[src/rtl/ch_req_scheduler.sv]
// ch_req_scheduler
//   Collects per-channel request pulses into a pending mask and drives that mask to the channel
//   encoder. It captures the encoder's one-hot pick as a held grant with a valid/ready handshake.
//   The served channel is retired on handshake, and requests lost to overflow are flagged.
//
// Ports:
//   clk_i          - clock, rising edge
//   resetn_i       - asynchronous active-low reset
//   req_i          - per-channel request pulses, OR-ed into the pending mask
//   ch_sel_o       - registered pending mask, feeds encoder ch_sel_i
//   enc_hot_one_i  - encoder one-hot pick
//   enc_valid_i    - encoder pick valid
//   gnt_valid_o    - grant offered downstream
//   gnt_ready_i    - downstream accepts grant
//   gnt_onehot_o   - granted channel, one-hot
//   gnt_idx_o      - granted channel, binary index
//   ovf_o          - sticky per-channel overflow (request hit an already pending channel)
//   ovf_clr_i      - clears ovf_o; a same-cycle new event for a bit wins
//   err_o          - sticky: encoder returned an illegal pick
//   pending_cnt_o  - popcount of ch_sel_o
module ch_req_scheduler #(
    parameter int unsigned N_CH  = 16,
    parameter int unsigned IDX_W = $clog2(N_CH)
) (
    input  logic             clk_i,
    input  logic             resetn_i,
    input  logic [N_CH-1:0]  req_i,
    output logic [N_CH-1:0]  ch_sel_o,
    input  logic [N_CH-1:0]  enc_hot_one_i,
    input  logic             enc_valid_i,
    output logic             gnt_valid_o,
    input  logic             gnt_ready_i,
    output logic [N_CH-1:0]  gnt_onehot_o,
    output logic [IDX_W-1:0] gnt_idx_o,
    output logic [N_CH-1:0]  ovf_o,
    input  logic             ovf_clr_i,
    output logic             err_o,
    output logic [IDX_W:0]   pending_cnt_o
);

    typedef enum logic [0:0] {StIdle, StGrant} state_e;

    state_e           state_q, state_d;
    logic [N_CH-1:0]  pend_q, pend_d;
    logic [IDX_W:0]   cnt_q, cnt_d;
    logic [N_CH-1:0]  ovf_q, ovf_d;
    logic             err_q, err_d;
    logic [N_CH-1:0]  onehot_q, onehot_d;
    logic [IDX_W-1:0] idx_q, idx_d;

    logic [N_CH-1:0]  served;
    logic [N_CH-1:0]  ovf_evt;
    logic [IDX_W-1:0] pick_idx;
    logic             pick_legal;

    // Pending mask, overflow and popcount
    always_comb begin
        served  = (state_q == StGrant && gnt_ready_i) ? onehot_q : '0;
        // A request landing on the retire cycle re-arms the bit instead of overflowing.
        pend_d  = (pend_q & ~served) | req_i;
        ovf_evt = req_i & pend_q & ~served;
        ovf_d   = ovf_clr_i ? ovf_evt : (ovf_q | ovf_evt);
        cnt_d   = '0;
        for (int unsigned k = 0; k < N_CH; k++) begin
            cnt_d = cnt_d + (IDX_W + 1)'(pend_d[k]);
        end
    end

    // Pick decode: exactly one bit set, and that bit must be pending
    always_comb begin
        pick_idx = '0;
        for (int unsigned k = 0; k < N_CH; k++) begin
            if (enc_hot_one_i[k]) begin
                pick_idx = IDX_W'(k);
            end
        end
        pick_legal = (enc_hot_one_i != '0)
                   && ((enc_hot_one_i & (enc_hot_one_i - N_CH'(1))) == '0)
                   && ((enc_hot_one_i & ~pend_q) == '0);
    end

    // Grant FSM next state
    always_comb begin
        state_d  = state_q;
        onehot_d = onehot_q;
        idx_d    = idx_q;
        err_d    = err_q;
        unique case (state_q)
            StIdle: begin
                if (enc_valid_i) begin
                    if (pick_legal) begin
                        onehot_d = enc_hot_one_i;
                        idx_d    = pick_idx;
                        state_d  = StGrant;
                    end else begin
                        err_d = 1'b1;
                    end
                end
            end
            StGrant: begin
                if (gnt_ready_i) begin
                    state_d = StIdle;
                end
            end
            default: state_d = StIdle;
        endcase
    end

    always_ff @(posedge clk_i or negedge resetn_i) begin
        if (!resetn_i) begin
            state_q  <= StIdle;
            pend_q   <= '0;
            cnt_q    <= '0;
            ovf_q    <= '0;
            err_q    <= 1'b0;
            onehot_q <= '0;
            idx_q    <= '0;
        end else begin
            state_q  <= state_d;
            pend_q   <= pend_d;
            cnt_q    <= cnt_d;
            ovf_q    <= ovf_d;
            err_q    <= err_d;
            onehot_q <= onehot_d;
            idx_q    <= idx_d;
        end
    end

    assign ch_sel_o      = pend_q;
    assign pending_cnt_o = cnt_q;
    assign ovf_o         = ovf_q;
    assign err_o         = err_q;
    assign gnt_valid_o   = (state_q == StGrant);
    assign gnt_onehot_o  = onehot_q;
    assign gnt_idx_o     = idx_q;

endmodule
[config.mk]
export PLATFORM = asap7
export DESIGN_NAME = ch_req_scheduler
export DESIGN_NICKNAME = d
export VERILOG_FILES = /design/src/rtl/ch_req_scheduler.sv
export SDC_FILE = /design/constraint.sdc
export NUM_CORES = 1
export LEC_CHECK = 0
export BUFFER_PORTS_ARGS = -buffer_cell BUFx2_ASAP7_75t_R
export CAP_MARGIN = 10
export CORE_UTILIZATION = 25
export CORNER = TC
export DETAILED_ROUTE_END_ITERATION = 12
export PLACE_DENSITY = 0.43
export SLEW_MARGIN = 10
export SYNTH_ARGS = -nofsm -noshare
export SYNTH_HDL_FRONTEND = slang
export SYNTH_SLANG_ARGS = --single-unit
[constraint.sdc]
# times in ps, capacitances in fF
create_clock -name clk_i -period 760 [get_ports clk_i]
set_input_delay 38 -clock clk_i [delete_from_list [all_inputs] [get_ports clk_i]]
set_output_delay 38 -clock clk_i [all_outputs]
set_load 1 [all_outputs]
==> key figures, run 1 <==
Run status
  • Status: complete, no violations

Die
  • Initial Utilization: 0.2525
  • Width of the die: 15.59 µm
  • Core area: 183.0 µm²
  • Ports: 96
  • DIE AREA: 243.2 µm²
  • Row cnt: 50
  • Die height: 15.59 µm

Route
  • ANT nets after route: 0
  • Via count: 3539
  • Vias per inst: 5.850
  • WL final: 1219 µm
  • # DRC: 0
  • WL/cell: 2.015 µm
  • Router iterations before antenna repair: 4
  • DR iter-0 viols: 77

Global route
  • Pin count of the biggest net entering global routing: 60
  • GR Util All Layers: 0.06297
  • Number of global-route vias before repair: 3474
  • Total grt overflow: 0
  • First-pass GRT wire length: 1868 µm

Synthesis
  • Top-count cell post-synth: INVx1
  • #FFs+latches synth: 59
  • Synthesized instance count: 323
  • Seq/Total Area, Yosys: 0.4841
  • Async SR Flop Fraction: 1.000
  • Area fraction of the dominant cell type after synthesis: 0.4841
  • Top post-synthesis cells by area: DFFASRHQNx1 48%, OA21x2 8.8%, INVx1 7.6%
  • Post-synth top cells: 80 x INVx1, 59 x DFFASRHQNx1, 40 x OA21x2, 23 x OR2x2, 22 x NAND2x1
  • Mapped Area: 46.20 µm²
  • Yosys top cell by area: DFFASRHQNx1
  • Avg Synthesized Cell Area: 0.1430 µm²
  • Top FF cell, synth: DFFASRHQNx1
  • Ys Warns: 1
  • Distinct cells, synth: 31

Setup path
  • Critical Setup Path Class: reg2reg
  • Worst path max stage delay: 90 ps
  • Crit path max-delay cell type: FAx1
  • Most frequent CP cell: FAx1
  • Worst Setup End Kind: flop
  • Critical Path Source Type: flop
  • WP data required: 803 ps
  • CP arrival: 724 ps
  • Buf+Inv Stages, Crit Path: 3
  • Delay-heaviest family, CP: adder cells
  • Crit-path cells: INVx1, NAND2x1, OA21x2, OR2x2, FAx1, INVx1, FAx1, XNOR2x2, FAx1, INVx1, FAx1, FAx1, XOR2x2, XNOR2x2
  • CP max FO: 15

Clock tree
  • CTS tree: done
  • Max Root-Sink Buffers: 2
  • H-tree levels: 3
  • TritonCTS Buffers: 9
  • Clk sinks: 59
  • CTS root buf: BUFx4
  • Post-CTS Setup Inserts: 0
  • Clock transition at the registers of the reported paths: 21 ps
  • Worst skew pair latency: 62 ps

Layout
  • Multi-input logic area: 19.61 µm²
  • Fillers: 951
  • Sequential cell area: 22.37 µm²
  • Final Core Density: 0.3346
  • Fraction of layout cells with a size suffix above 1: 0.4178
  • Layout Nets: 548
  • P&R area growth vs syn: 32.50%
  • Ant. Diodes: 0

Worst hold path
  • Hold crit path type: in2reg

Timing
  • TNS Setup: 0 ps
  • Fin crit period: 680.8 ps
  • Final setup fails: 0
  • RSZ-0062 raised after global routing: no
  • Worst-Margin Slew: 200.0 ps
  • Slew headroom: 0.3749
  • Slew Limit Fails: 0
  • Fmax: 1469 MHz
  • Setup Skew: 4.251 ps
  • Crit share post-route: 0.8958
  • Final hold violations: 0

Placement
  • IO Port Bufs: 95
  • Routability cong.: 0.5530
  • HPWL after DPL: 952.8 µm

Power and ir drop
  • LEAKAGE: 50.93 nW
  • Flop pwr share: 0.452
  • Worst vdd ir: 0.0006345 V
  • Net Sw Frac: 0.2718
  • Gate power share: 0.128
  • Switching power total: 0.04663 mW
  • Pwr Density: 2802 mW/mm²
  • Internal: 0.1249 mW
  • Clock network power share: 0.420

Job
  • Max-cap violations: 0
## cells by family after synthesis
| family | count (synthesis) | share of synthesized area |
|---|---|---|
| buffers and inverters | 88 | 0.09056 |
| DFF | 59 | 0.4841 |
| other | 1 | 0.0009467 |
| AOI/OAI and AO/OA | 81 | 0.1994 |
| and+or+nand+nor | 76 | 0.1540 |
| adders and majority gates | 12 | 0.04986 |
| xor gates and xnor gates | 6 | 0.02114 |
## flip-flops by register name, indices dropped and copies added (netlist names)
register,count
gnt_valid_o,1
gnt_idx_o,4
pending_cnt_o,5
ch_sel_o,16
gnt_onehot_o,16
ovf_o,16
err_o,1
## final timing paths
| kind | depth (start not counted) | slack [ps] | start | end |
|---|---|---|---|---|
| min | 2 | 5 | enc_hot_one_i[3] | gnt_onehot_o[3] |
| min in group asynchronous | 2 | 12 | resetn_i | ovf_o[10] |
| max | 14 | 79 | gnt_valid_o | pending_cnt_o[2] |
| max in group asynchronous | 2 | 692 | resetn_i | ovf_o[3] |
| min reg2reg | 1 | 57 | err_o | err_o |
| max reg2reg | 14 | 79 | gnt_valid_o | pending_cnt_o[2] |
## power by group through the flow
stage | combinational, mW | clock, mW | sequential, mW
after floorplan | 0.00987 | 0 | 0.0797
after global placement | 0.0203 | 0 | 0.0797
after detailed placement | 0.0203 | 0 | 0.0798
after CTS | 0.0219 | 0.0735 | 0.0775
after global routing | 0.0234 | 0.0772 | 0.0775
final | 0.0219 | 0.0721 | 0.0776
## cell type report
class                   count  area share
flip-flops and latches     59      0.3653
clock inverters             1    0.001191
repair buffers            117      0.1398
clock buffers              14     0.02643
well taps                 100     0.04763
tie cells                  59     0.04215
inverters                  80     0.05716
multi-input cells         175      0.3203
## layout by cell type, fill, tap and decap left out, types with 2 or more instances in the layout
| master | netlist | layout |
|---|---|---|
| BUFx2 | 5 | 117 |
| INVx1 | 80 | 80 |
| DFFASRHQNx1 | 59 | 59 |
| TIEHIx1 | 1 | 59 |
| OA21x2 | 40 | 40 |
| OR2x2 | 23 | 23 |
| NAND2x1 | 22 | 22 |
| AO22x1 | 21 | 21 |
| OR3x1 | 10 | 10 |
| FAx1 | 10 | 10 |
| AO21x1 | 9 | 9 |
| BUFx4 | 0 | 9 |
| OR4x1 | 6 | 6 |
| AND2x2 | 4 | 4 |
| XNOR2x2 | 3 | 3 |
| NOR3x1 | 3 | 3 |
| OAI21x1 | 3 | 3 |
| NOR2x1 | 3 | 3 |
| MAJx2 | 2 | 2 |
| AOI21x1 | 2 | 2 |
| XOR2x2 | 2 | 2 |
| AO222x2 | 2 | 2 |
| OA22x2 | 2 | 2 |
| AND5x1 | 2 | 2 |
| BUFx8 | 0 | 2 |
| BUFx3 | 2 | 2 |
## stage by stage
| step | hold WS, ps | std cells | power [mW] | area, µm² | setup slack, ps |
|---|---|---|---|---|---|
| 3_3_place_gp | 55.45 | 570 | 0.1001 | 58.07 | 89.09 |
| 5_1_grt | 1.050 | 605 | 0.1781 | 61.22 | 39.54 |
| 2_1_floorplan | 16.84 | 381 | 0.08952 | 48.74 | 131.4 |
| 4_1_cts | 0.9920 | 603 | 0.1730 | 61.08 | 74.32 |
| 6_report | 5.101 | 605 | 0.1716 | 61.22 | 79.18 |
| 3_5_place_dp | 55.75 | 570 | 0.1000 | 58.07 | 81.61 |
## per-layer routing
metal	routed length (µm)	global-route usage	share of wire
M2	531	0.1456	0.44
M3	555	0.1170	0.46
M4	74	0.02190	0.061
M5	57	0.02595	0.047
M6	0	0	0
M7	0	0	0
## repair_timing
item / in CTS / in global routing
gates resized for setup: 0 / 0
hold buffers: 18 / 2
endpoints found under the hold margin: 19 / 2
endpoints found under the setup margin: 0 / 0
(Power assumes the default switching activity.)
==> run 2, diff against run 1 <==
Settings changed: CORE_UTILIZATION 25 to 35, PLACE_DENSITY 0.43 to 0.58.
Clock period 760 ps to 560 ps, I/O delays scaled along.
==> run 2 against run 1 <==
Against the previous run:
- the flow now finishes with violations (negative setup slack)
- utilization up 17 points
- critical endpoint unchanged
- clock power increased by 54%
- die area is 25% lower
- clock skew shrank 0.83 ps
- largest power group is now the clock network
- total power up 45%
- worst hold slack worse by 1.0 ps
- critical path depth rose by 3
- wire length decreased by 5.6%
==> key figures, run 2 (synthesis gave the netlist of run 1 again) <==
Power and ir drop
  • Switching power total: 0.06545 mW (+40%)
  • Worst vdd ir: 0.001383 V (+120%)
  • Total power: 0.2496 mW (+45%)
  • Internal: 0.1841 mW (+47%)
  • Gate power share: 0.133 (+0.005)
  • LEAKAGE: 57.54 nW (+13%)
  • Clock network power share: 0.445 (+0.025)
  • Net Sw Frac: 0.2622 (-0.009577)
  • Pwr Density: 3845 mW/mm² (+37%)
  • Flop pwr share: 0.421 (-0.031)

Setup path
  • Critical Path Source Type: flop
  • CP max FO: 12 (-3)
  • Crit-path cells: INVx1, NAND2x1, BUFx6f, OA21x2, OR2x2, FAx1, INVx1, FAx1, INVx1, FAx1, INVx1, FAx1, INVx1, OA21x2, FAx1, XOR2x2, XNOR2x2
  • WP data required: 606 ps (-198 ps)
  • Worst path max stage delay: 63 ps (-27 ps)
  • Critical Setup Path Class: reg2reg
  • Delay-heaviest family, CP: adder cells
  • Worst Setup End Kind: flop
  • CP arrival: 643 ps (-81 ps)
  • Buf+Inv Stages, Crit Path: 6 (+3)
  • Crit path max-delay cell type: DFFASRHQNx1

Clock tree
  • TritonCTS Buffers: 9 (unchanged)
  • H-tree levels: 3 (unchanged)
  • CTS root buf: BUFx4
  • Clock transition at the registers of the reported paths: 20 ps (about the same)
  • Worst skew pair latency: 62 ps (about the same)
  • CTS tree: done
  • Clk sinks: 59 (unchanged)
  • Max Root-Sink Buffers: 2 (unchanged)
  • Cts repair resizes: 0 (unchanged)

Placement
  • Routability cong.: 0.5448 (-1.5%)
  • Cells after DPL: 566 (-0.70%)
  • IO Port Bufs: 95 (unchanged)
  • Pre-CTS WS: -47.66 ps (-129.3 ps)
  • HPWL after DPL: 873.2 µm (-8.4%)

Timing
  • Worst-Margin Slew: 189.2 ps (-10.83 ps)
  • Final hold violations: 0 (unchanged)
  • Final setup fails: 4 (+4)
  • Slew headroom: 0.4087 (+0.03384)
  • Fmax: 1674 MHz (+14%)
  • RSZ-0062 raised after global routing: yes
  • Crit share post-route: 1.066 (+0.1706)
  • Setup Skew: 3.424 ps (-0.8273 ps)
  • Fin crit period: 597.2 ps (-83.61 ps)
  • Final WS setup: -37.21 ps (-116.4 ps)
  • Slew Limit Fails: 0 (unchanged)

Layout
  • Fillers: 722 (-24%)
  • Most common cell after layout, fill and taps aside: BUFx2
  • Final Non-Filler Cells: 637 (+5.3%)
  • Ant. Diodes: 0 (unchanged)
  • Layout Nets: 595 (+8.6%)
  • Fraction of layout cells with a size suffix above 1: 0.4684 (+0.05053)
  • P&R area growth vs syn: 40.49%
  • Most frequent cells in the layout: 143 x BUFx2, 80 x INVx1, 59 x DFFASRHQNx1, 59 x TIEHIx1, 40 x OA21x2

Route
  • Router iterations before antenna repair: 3 (-1)
  • WL/cell: 1.807 µm (-10%)
  • Via count: 3787 (+7.0%)
  • WL final: 1151 µm (-5.6%)
  • DR iter-0 viols: 82 (+6.5%)
  • # DRC: 0 (unchanged)
  • ANT nets after route: 0 (unchanged)
  • Vias per inst: 5.945 (+1.6%)

Global route
  • GR Util All Layers: 0.08003 (+0.01706)
  • Pin count of the biggest net entering global routing: 60 (unchanged)
  • Total grt overflow: 0 (unchanged)
  • First-pass GRT wire length: 1794 µm (-4.0%)
  • Number of global-route vias before repair: 3686 (+6.1%)

Run status
  • Status: complete, but fails checks
  • Violated checks: negative setup slack

Die
  • Width of the die: 13.49 µm (-13%)
  • Row cnt: 42 (-16%)
  • DIE AREA: 182.0 µm² (-25%)
  • Core area: 129.8 µm² (-29%)
  • Die height: 13.49 µm (-13%)
  • Ports: 96 (unchanged)
  • Initial Utilization: 0.3559 (+0.1034)

Worst hold path
  • Hold crit path type: in2reg

Job
  • Max-cap violations: 0 (unchanged)
[run 2: cell count changes in the layout (fill, tap and decap cells not counted), sizes merged]
cell	change
BUF	+47
INV	+1
[run 2: what timing repair did]
action / 4_1_cts / 5_1_grt
hold buffers: 37 / 11
endpoints found under the setup margin: 4 / 5
setup buffers: 4 / 3
hold endpoints to repair: 50 / 11
pin swaps: 5 / 4
[run 2: metrics by stage]
step / TNS [ps] / instance area, µm² / hold WS (ps) / utilization
CTS: -108.1 / 63.85 / 0.2105 / 0.4918
detailed placement: -129.1 / 58.77 / 52.97 / 0.4527
finish: -99.81 / 64.91 / 4.099 / 0.5000
global placement: -86.50 / 58.77 / 52.81 / 0.4527
floorplan: -177.7 / 48.76 / 6.837 / -
global route: -205.8 / 64.91 / 0.03945 / 0.5000
[run 2: worst paths after layout]
| path | startpoint | slack, ps | endpoint | depth (start not counted) |
|---|---|---|---|---|
| worst max-delay path | gnt_valid_o | -37 | pending_cnt_o[2] | 17 |
| worst min-delay path | req_i[10] | 4 | ovf_o[10] | 3 |
| worst max register to register | gnt_valid_o | -37 | pending_cnt_o[2] | 17 |
| worst min register to register | err_o | 56 | err_o | 1 |
| max in group asynchronous | resetn_i | 507 | ovf_o[10] | 2 |
| min in group asynchronous | resetn_i | 9 | gnt_idx_o[2] | 2 |
[run 2: layout make-up]
cell class / count / area (µm²) / area share
inverter: 80 / 3.499 / 0.05391
clock buffer: 14 / 1.881 / 0.02898
timing repair buffer: 164 / 12.38 / 0.1907
multi-input combinational: 175 / 19.61 / 0.3021
tie: 59 / 2.581 / 0.03976
tap: 84 / 2.449 / 0.03774
clock inverter: 2 / 0.1458 / 0.002246
sequential: 59 / 22.37 / 0.3446
[run 2: metal layers]
layer / wire, µm / track usage / up-vias
M7: 0 / 0 / -
M6: 0 / 0 / 0
M5: 74 / 0.03994 / 0
M4: 103 / 0.03069 / 72
M3: 547 / 0.1548 / 228
M2: 425 / 0.1699 / 2084
M1: - / - / 1403
[run 2: worst register-to-register path, delay by kind of cell (launching register included)]
family / cells / stage delay (ps)
buf+inv: 6 / 118
flops: 1 / 63
simple gates: 2 / 42
compound gates: 2 / 59
fa+ha+maj: 5 / 237
xor+xnor: 2 / 62
[run 2: power by group through the flow]
stage | Combinational, mW | Sequential, mW | Clock (mW)
floorplan | 0.0134 | 0.108 | 0
global placement | 0.0275 | 0.108 | 0
detailed placement | 0.0274 | 0.108 | 0
CTS | 0.0319 | 0.105 | 0.113
global route | 0.0352 | 0.105 | 0.117
finish | 0.0332 | 0.105 | 0.111
==> run 3, diff against run 2 <==
Settings changed: ABC_AREA set to 1.
==> run 3 against run 2 <==
Against the previous run:
- the run now ends clean
- synthesized cell count rose by 14%
- count of clock-buffer cells in the layout rose by 1
- sequential share of layout area fell by 0.38 points
- sequential cell count did not move
- largest power group is now registers
- critical endpoint is now pending_cnt_o[3]
- synthesized area rose by 6.2%
- clock skew barely moved
- global-route usage fell by 0.51 points
- critical path depth rose by 1
==> key figures, run 3 <==
Die
  • Initial Utilization: 0.3589 (+0.002956)
  • Width of the die: 13.84 µm (+2.6%)
  • DIE AREA: 191.5 µm² (+5.2%)
  • Ports: 96 (unchanged)
  • Die height: 13.84 µm (+2.6%)
  • Row cnt: 43 (+2.4%)
  • Core area: 136.7 µm² (+5.3%)

Route
  • Router iterations before antenna repair: 2 (-1)
  • WL M2: 413 µm (-2.8%)
  • # DRC: 0 (unchanged)
  • Routed length on M3: 578 µm (+5.7%)
  • DR iter-0 viols: 61 (-26%)
  • Vias per inst: 5.644 (-5.1%)
  • WL final: 1141 µm (-0.87%)
  • WL/cell: 1.716 µm (-5.0%)
  • M4 Wirelength: 72 µm (-30%)
  • ANT nets after route: 0 (unchanged)
  • Via count: 3753 (-0.90%)

Layout
  • P&R area growth vs syn: 33.83%
  • Ant. Diodes: 0 (unchanged)
  • Most frequent cells in the layout: 138 x BUFx2, 103 x INVx1, 59 x DFFASRHQNx1, 59 x TIEHIx1, 36 x NAND2x1
  • Layout Nets: 621 (+4.4%)
  • Final instance area: 65.64 µm² (+1.1%)
  • Final Non-Filler Cells: 665 (+4.4%)
  • Fraction of layout cells with a size suffix above 1: 0.3454 (-0.1229)
  • Most common cell after layout, fill and taps aside: BUFx2

Job
  • Max-cap violations: 0 (unchanged)

Setup path
  • CP arrival: 597 ps (-46 ps)
  • CP max FO: 6 (-6)
  • Worst Setup End Kind: flop
  • Critical Setup Path Class: reg2reg
  • WP data required: 604 ps (-2 ps)
  • Critical Path Source Type: flop

Clock tree
  • Max Root-Sink Buffers: 2 (unchanged)
  • Worst skew pair latency: 61 ps (about the same)
  • Clock transition at the registers of the reported paths: 20 ps (about the same)
  • Clk sinks: 59 (unchanged)
  • CTS tree: done
  • CTS root buf: BUFx4
  • TritonCTS Buffers: 9 (unchanged)
  • H-tree levels: 3 (unchanged)

Power and ir drop
  • Pwr Density: 3535 mW/mm² (-8.1%)
  • Total power: 0.2320 mW (-7.0%)
  • Worst vdd ir: 0.001229 V (-11%)
  • LEAKAGE: 54.26 nW (-5.7%)

Global route
  • Pin count of the biggest net entering global routing: 60 (unchanged)
  • First-pass GRT wire length: 1806 µm (+0.67%)
  • Total grt overflow: 0 (unchanged)
  • Number of global-route vias before repair: 3818 (+3.6%)
  • GR Util All Layers: 0.07493 (-0.005099)

Placement
  • Routability cong.: 0.5508 (+1.1%)
  • Area after DPL: 60.61 µm² (+3.1%)
  • IO Port Bufs: 95 (unchanged)
  • HPWL after DPL: 880.2 µm (+0.80%)
  • Cells after DPL: 605 (+6.9%)

Synthesis
  • Area fraction of the dominant cell type after synthesis: 0.4560 (-0.02806)
  • Distinct cells, synth: 29 (-6.5%)
  • Avg Synthesized Cell Area: 0.1336 µm² (-6.6%)
  • Yosys top cell by area: DFFASRHQNx1
  • Top-count cell post-synth: INVx1
  • Top post-synthesis cells by area: DFFASRHQNx1 46%, INVx1 9.2%, NAND2x1 6.4%
  • Top FF cell, synth: DFFASRHQNx1
  • Async SR Flop Fraction: 1.000 (unchanged)
  • Mapped Area: 49.05 µm² (+6.2%)
  • #FFs+latches synth: 59 (unchanged)
  • Seq/Total Area, Yosys: 0.4560 (-0.02806)
  • Post-synth top cells: 103 x INVx1, 59 x DFFASRHQNx1, 36 x NAND2x1, 34 x AO21x1, 31 x NOR2x1
  • Synthesized instance count: 367 (+14%)
  • Ys Warns: 1 (unchanged)

Timing
  • Fmax: 1809 MHz (+8.0%)
  • Crit share post-route: 0.9874 (-0.07906)
  • Hold_ws: 3.270 ps (-0.8288 ps)
  • TNS Setup: 0 ps (+99.81 ps)
  • Final hold violations: 0 (unchanged)
  • Setup Skew: 3.434 ps (+0.009730 ps)
  • Fin crit period: 552.9 ps (-44.27 ps)
  • Worst-Margin Slew: 193.1 ps (+3.854 ps)
  • Slew Limit Fails: 0 (unchanged)
  • RSZ-0062 raised after global routing: yes
  • Slew headroom: 0.3967 (-0.01204)
  • Final setup fails: 0 (-4)

Worst hold path
  • Hold crit path type: in2reg

Run status
  • Status: complete, no violations
## run 3: changes by cell type after synthesis, moves of 14 or more
cell     change
OA21x2      -35
NOR2x1      +28
AO21x1      +25
INVx1       +23
NAND2x1     +14
OAI21x1     +14
## run 3: per-layer routing
layer,global-route usage,vias to the layer above,part of all wire
M2,0.1528,2039,0.36
M7,0,-,0
M6,0,0,0
M4,0.02309,84,0.063
M1,-,1430,-
M5,0.03893,0,0.067
M3,0.1529,200,0.51
## run 3: worst paths after layout
path / from / to / slack, ps / cells after the start
worst max register to register: gnt_valid_o / pending_cnt_o[3] / 7 / 18
worst min-delay path: req_i[7] / ovf_o[7] / 3 / 3
max in group asynchronous: resetn_i / ch_sel_o[3] / 503 / 2
worst max-delay path: gnt_valid_o / pending_cnt_o[3] / 7 / 18
min in group asynchronous: resetn_i / pending_cnt_o[3] / 7 / 2
worst min register to register: err_o / err_o / 67 / 2
## run 3: critical path, stage by stage (launching register included)
cell and delay [ps]:
DFFASRHQNx1 66, INVx2 19, AND2x6 28, AO21x1 21, INVx1 10, OR2x2 28
FAx1 61, INVx1 20, FAx1 45, INVx1 18, FAx1 54, INVx1 20
FAx1 39, INVx1 18, NAND2x1 16, INVx2 13, AOI21x1 14, OAI21x1 14
XNOR2x2 30
## run 3: stage by stage
step           setup slack (ps)  utilization
3_3_place_gp              6.193       0.4435
6_report                  7.062       0.4803
5_1_grt                  -22.49       0.4803
4_1_cts                   1.635       0.4770
2_1_floorplan            -20.60            -
3_5_place_dp              2.937       0.4435
## run 3: report_power, final
group / internal, mW / switching (mW)
Clock: 0.0497 / 0.0443
Sequential: 0.103 / 0.000798
Combinational: 0.0135 / 0.0203
## run 3: cell type report
| cell class | instances | area [µm²] |
|---|---|---|
| multi-input combinational | 195 | 21.23 |
| tie | 59 | 2.581 |
| clock buffer | 15 | 1.589 |
| fill | 782 | 71.03 |
| timing repair buffer | 143 | 10.56 |
| tap | 86 | 2.508 |
| inverter | 107 | 4.739 |
| sequential | 59 | 22.37 |
| clock inverter | 1 | 0.07290 |
## run 3: cells by family after synthesis
| logic type | share of synthesized area |
|---|---|
| AOI/OAI and AO/OA | 0.1766 |
| xor gates and xnor gates | 0.01308 |
| adders and majority gates | 0.04162 |
| buffers and inverters | 0.1150 |
| DFF | 0.4560 |
| other | 0.0008918 |
| and+or+nand+nor | 0.1968 |
## run 3: what timing repair did
action | in CTS | in global routing
setup buffers | 3 | 4
gates resized for setup | 1 | 0
cloned | 0 | 1
pin swaps | 5 | 8
hold endpoints to repair | 48 | 3
hold buffers | 36 | 3
endpoints found under the setup margin | 2 | 5
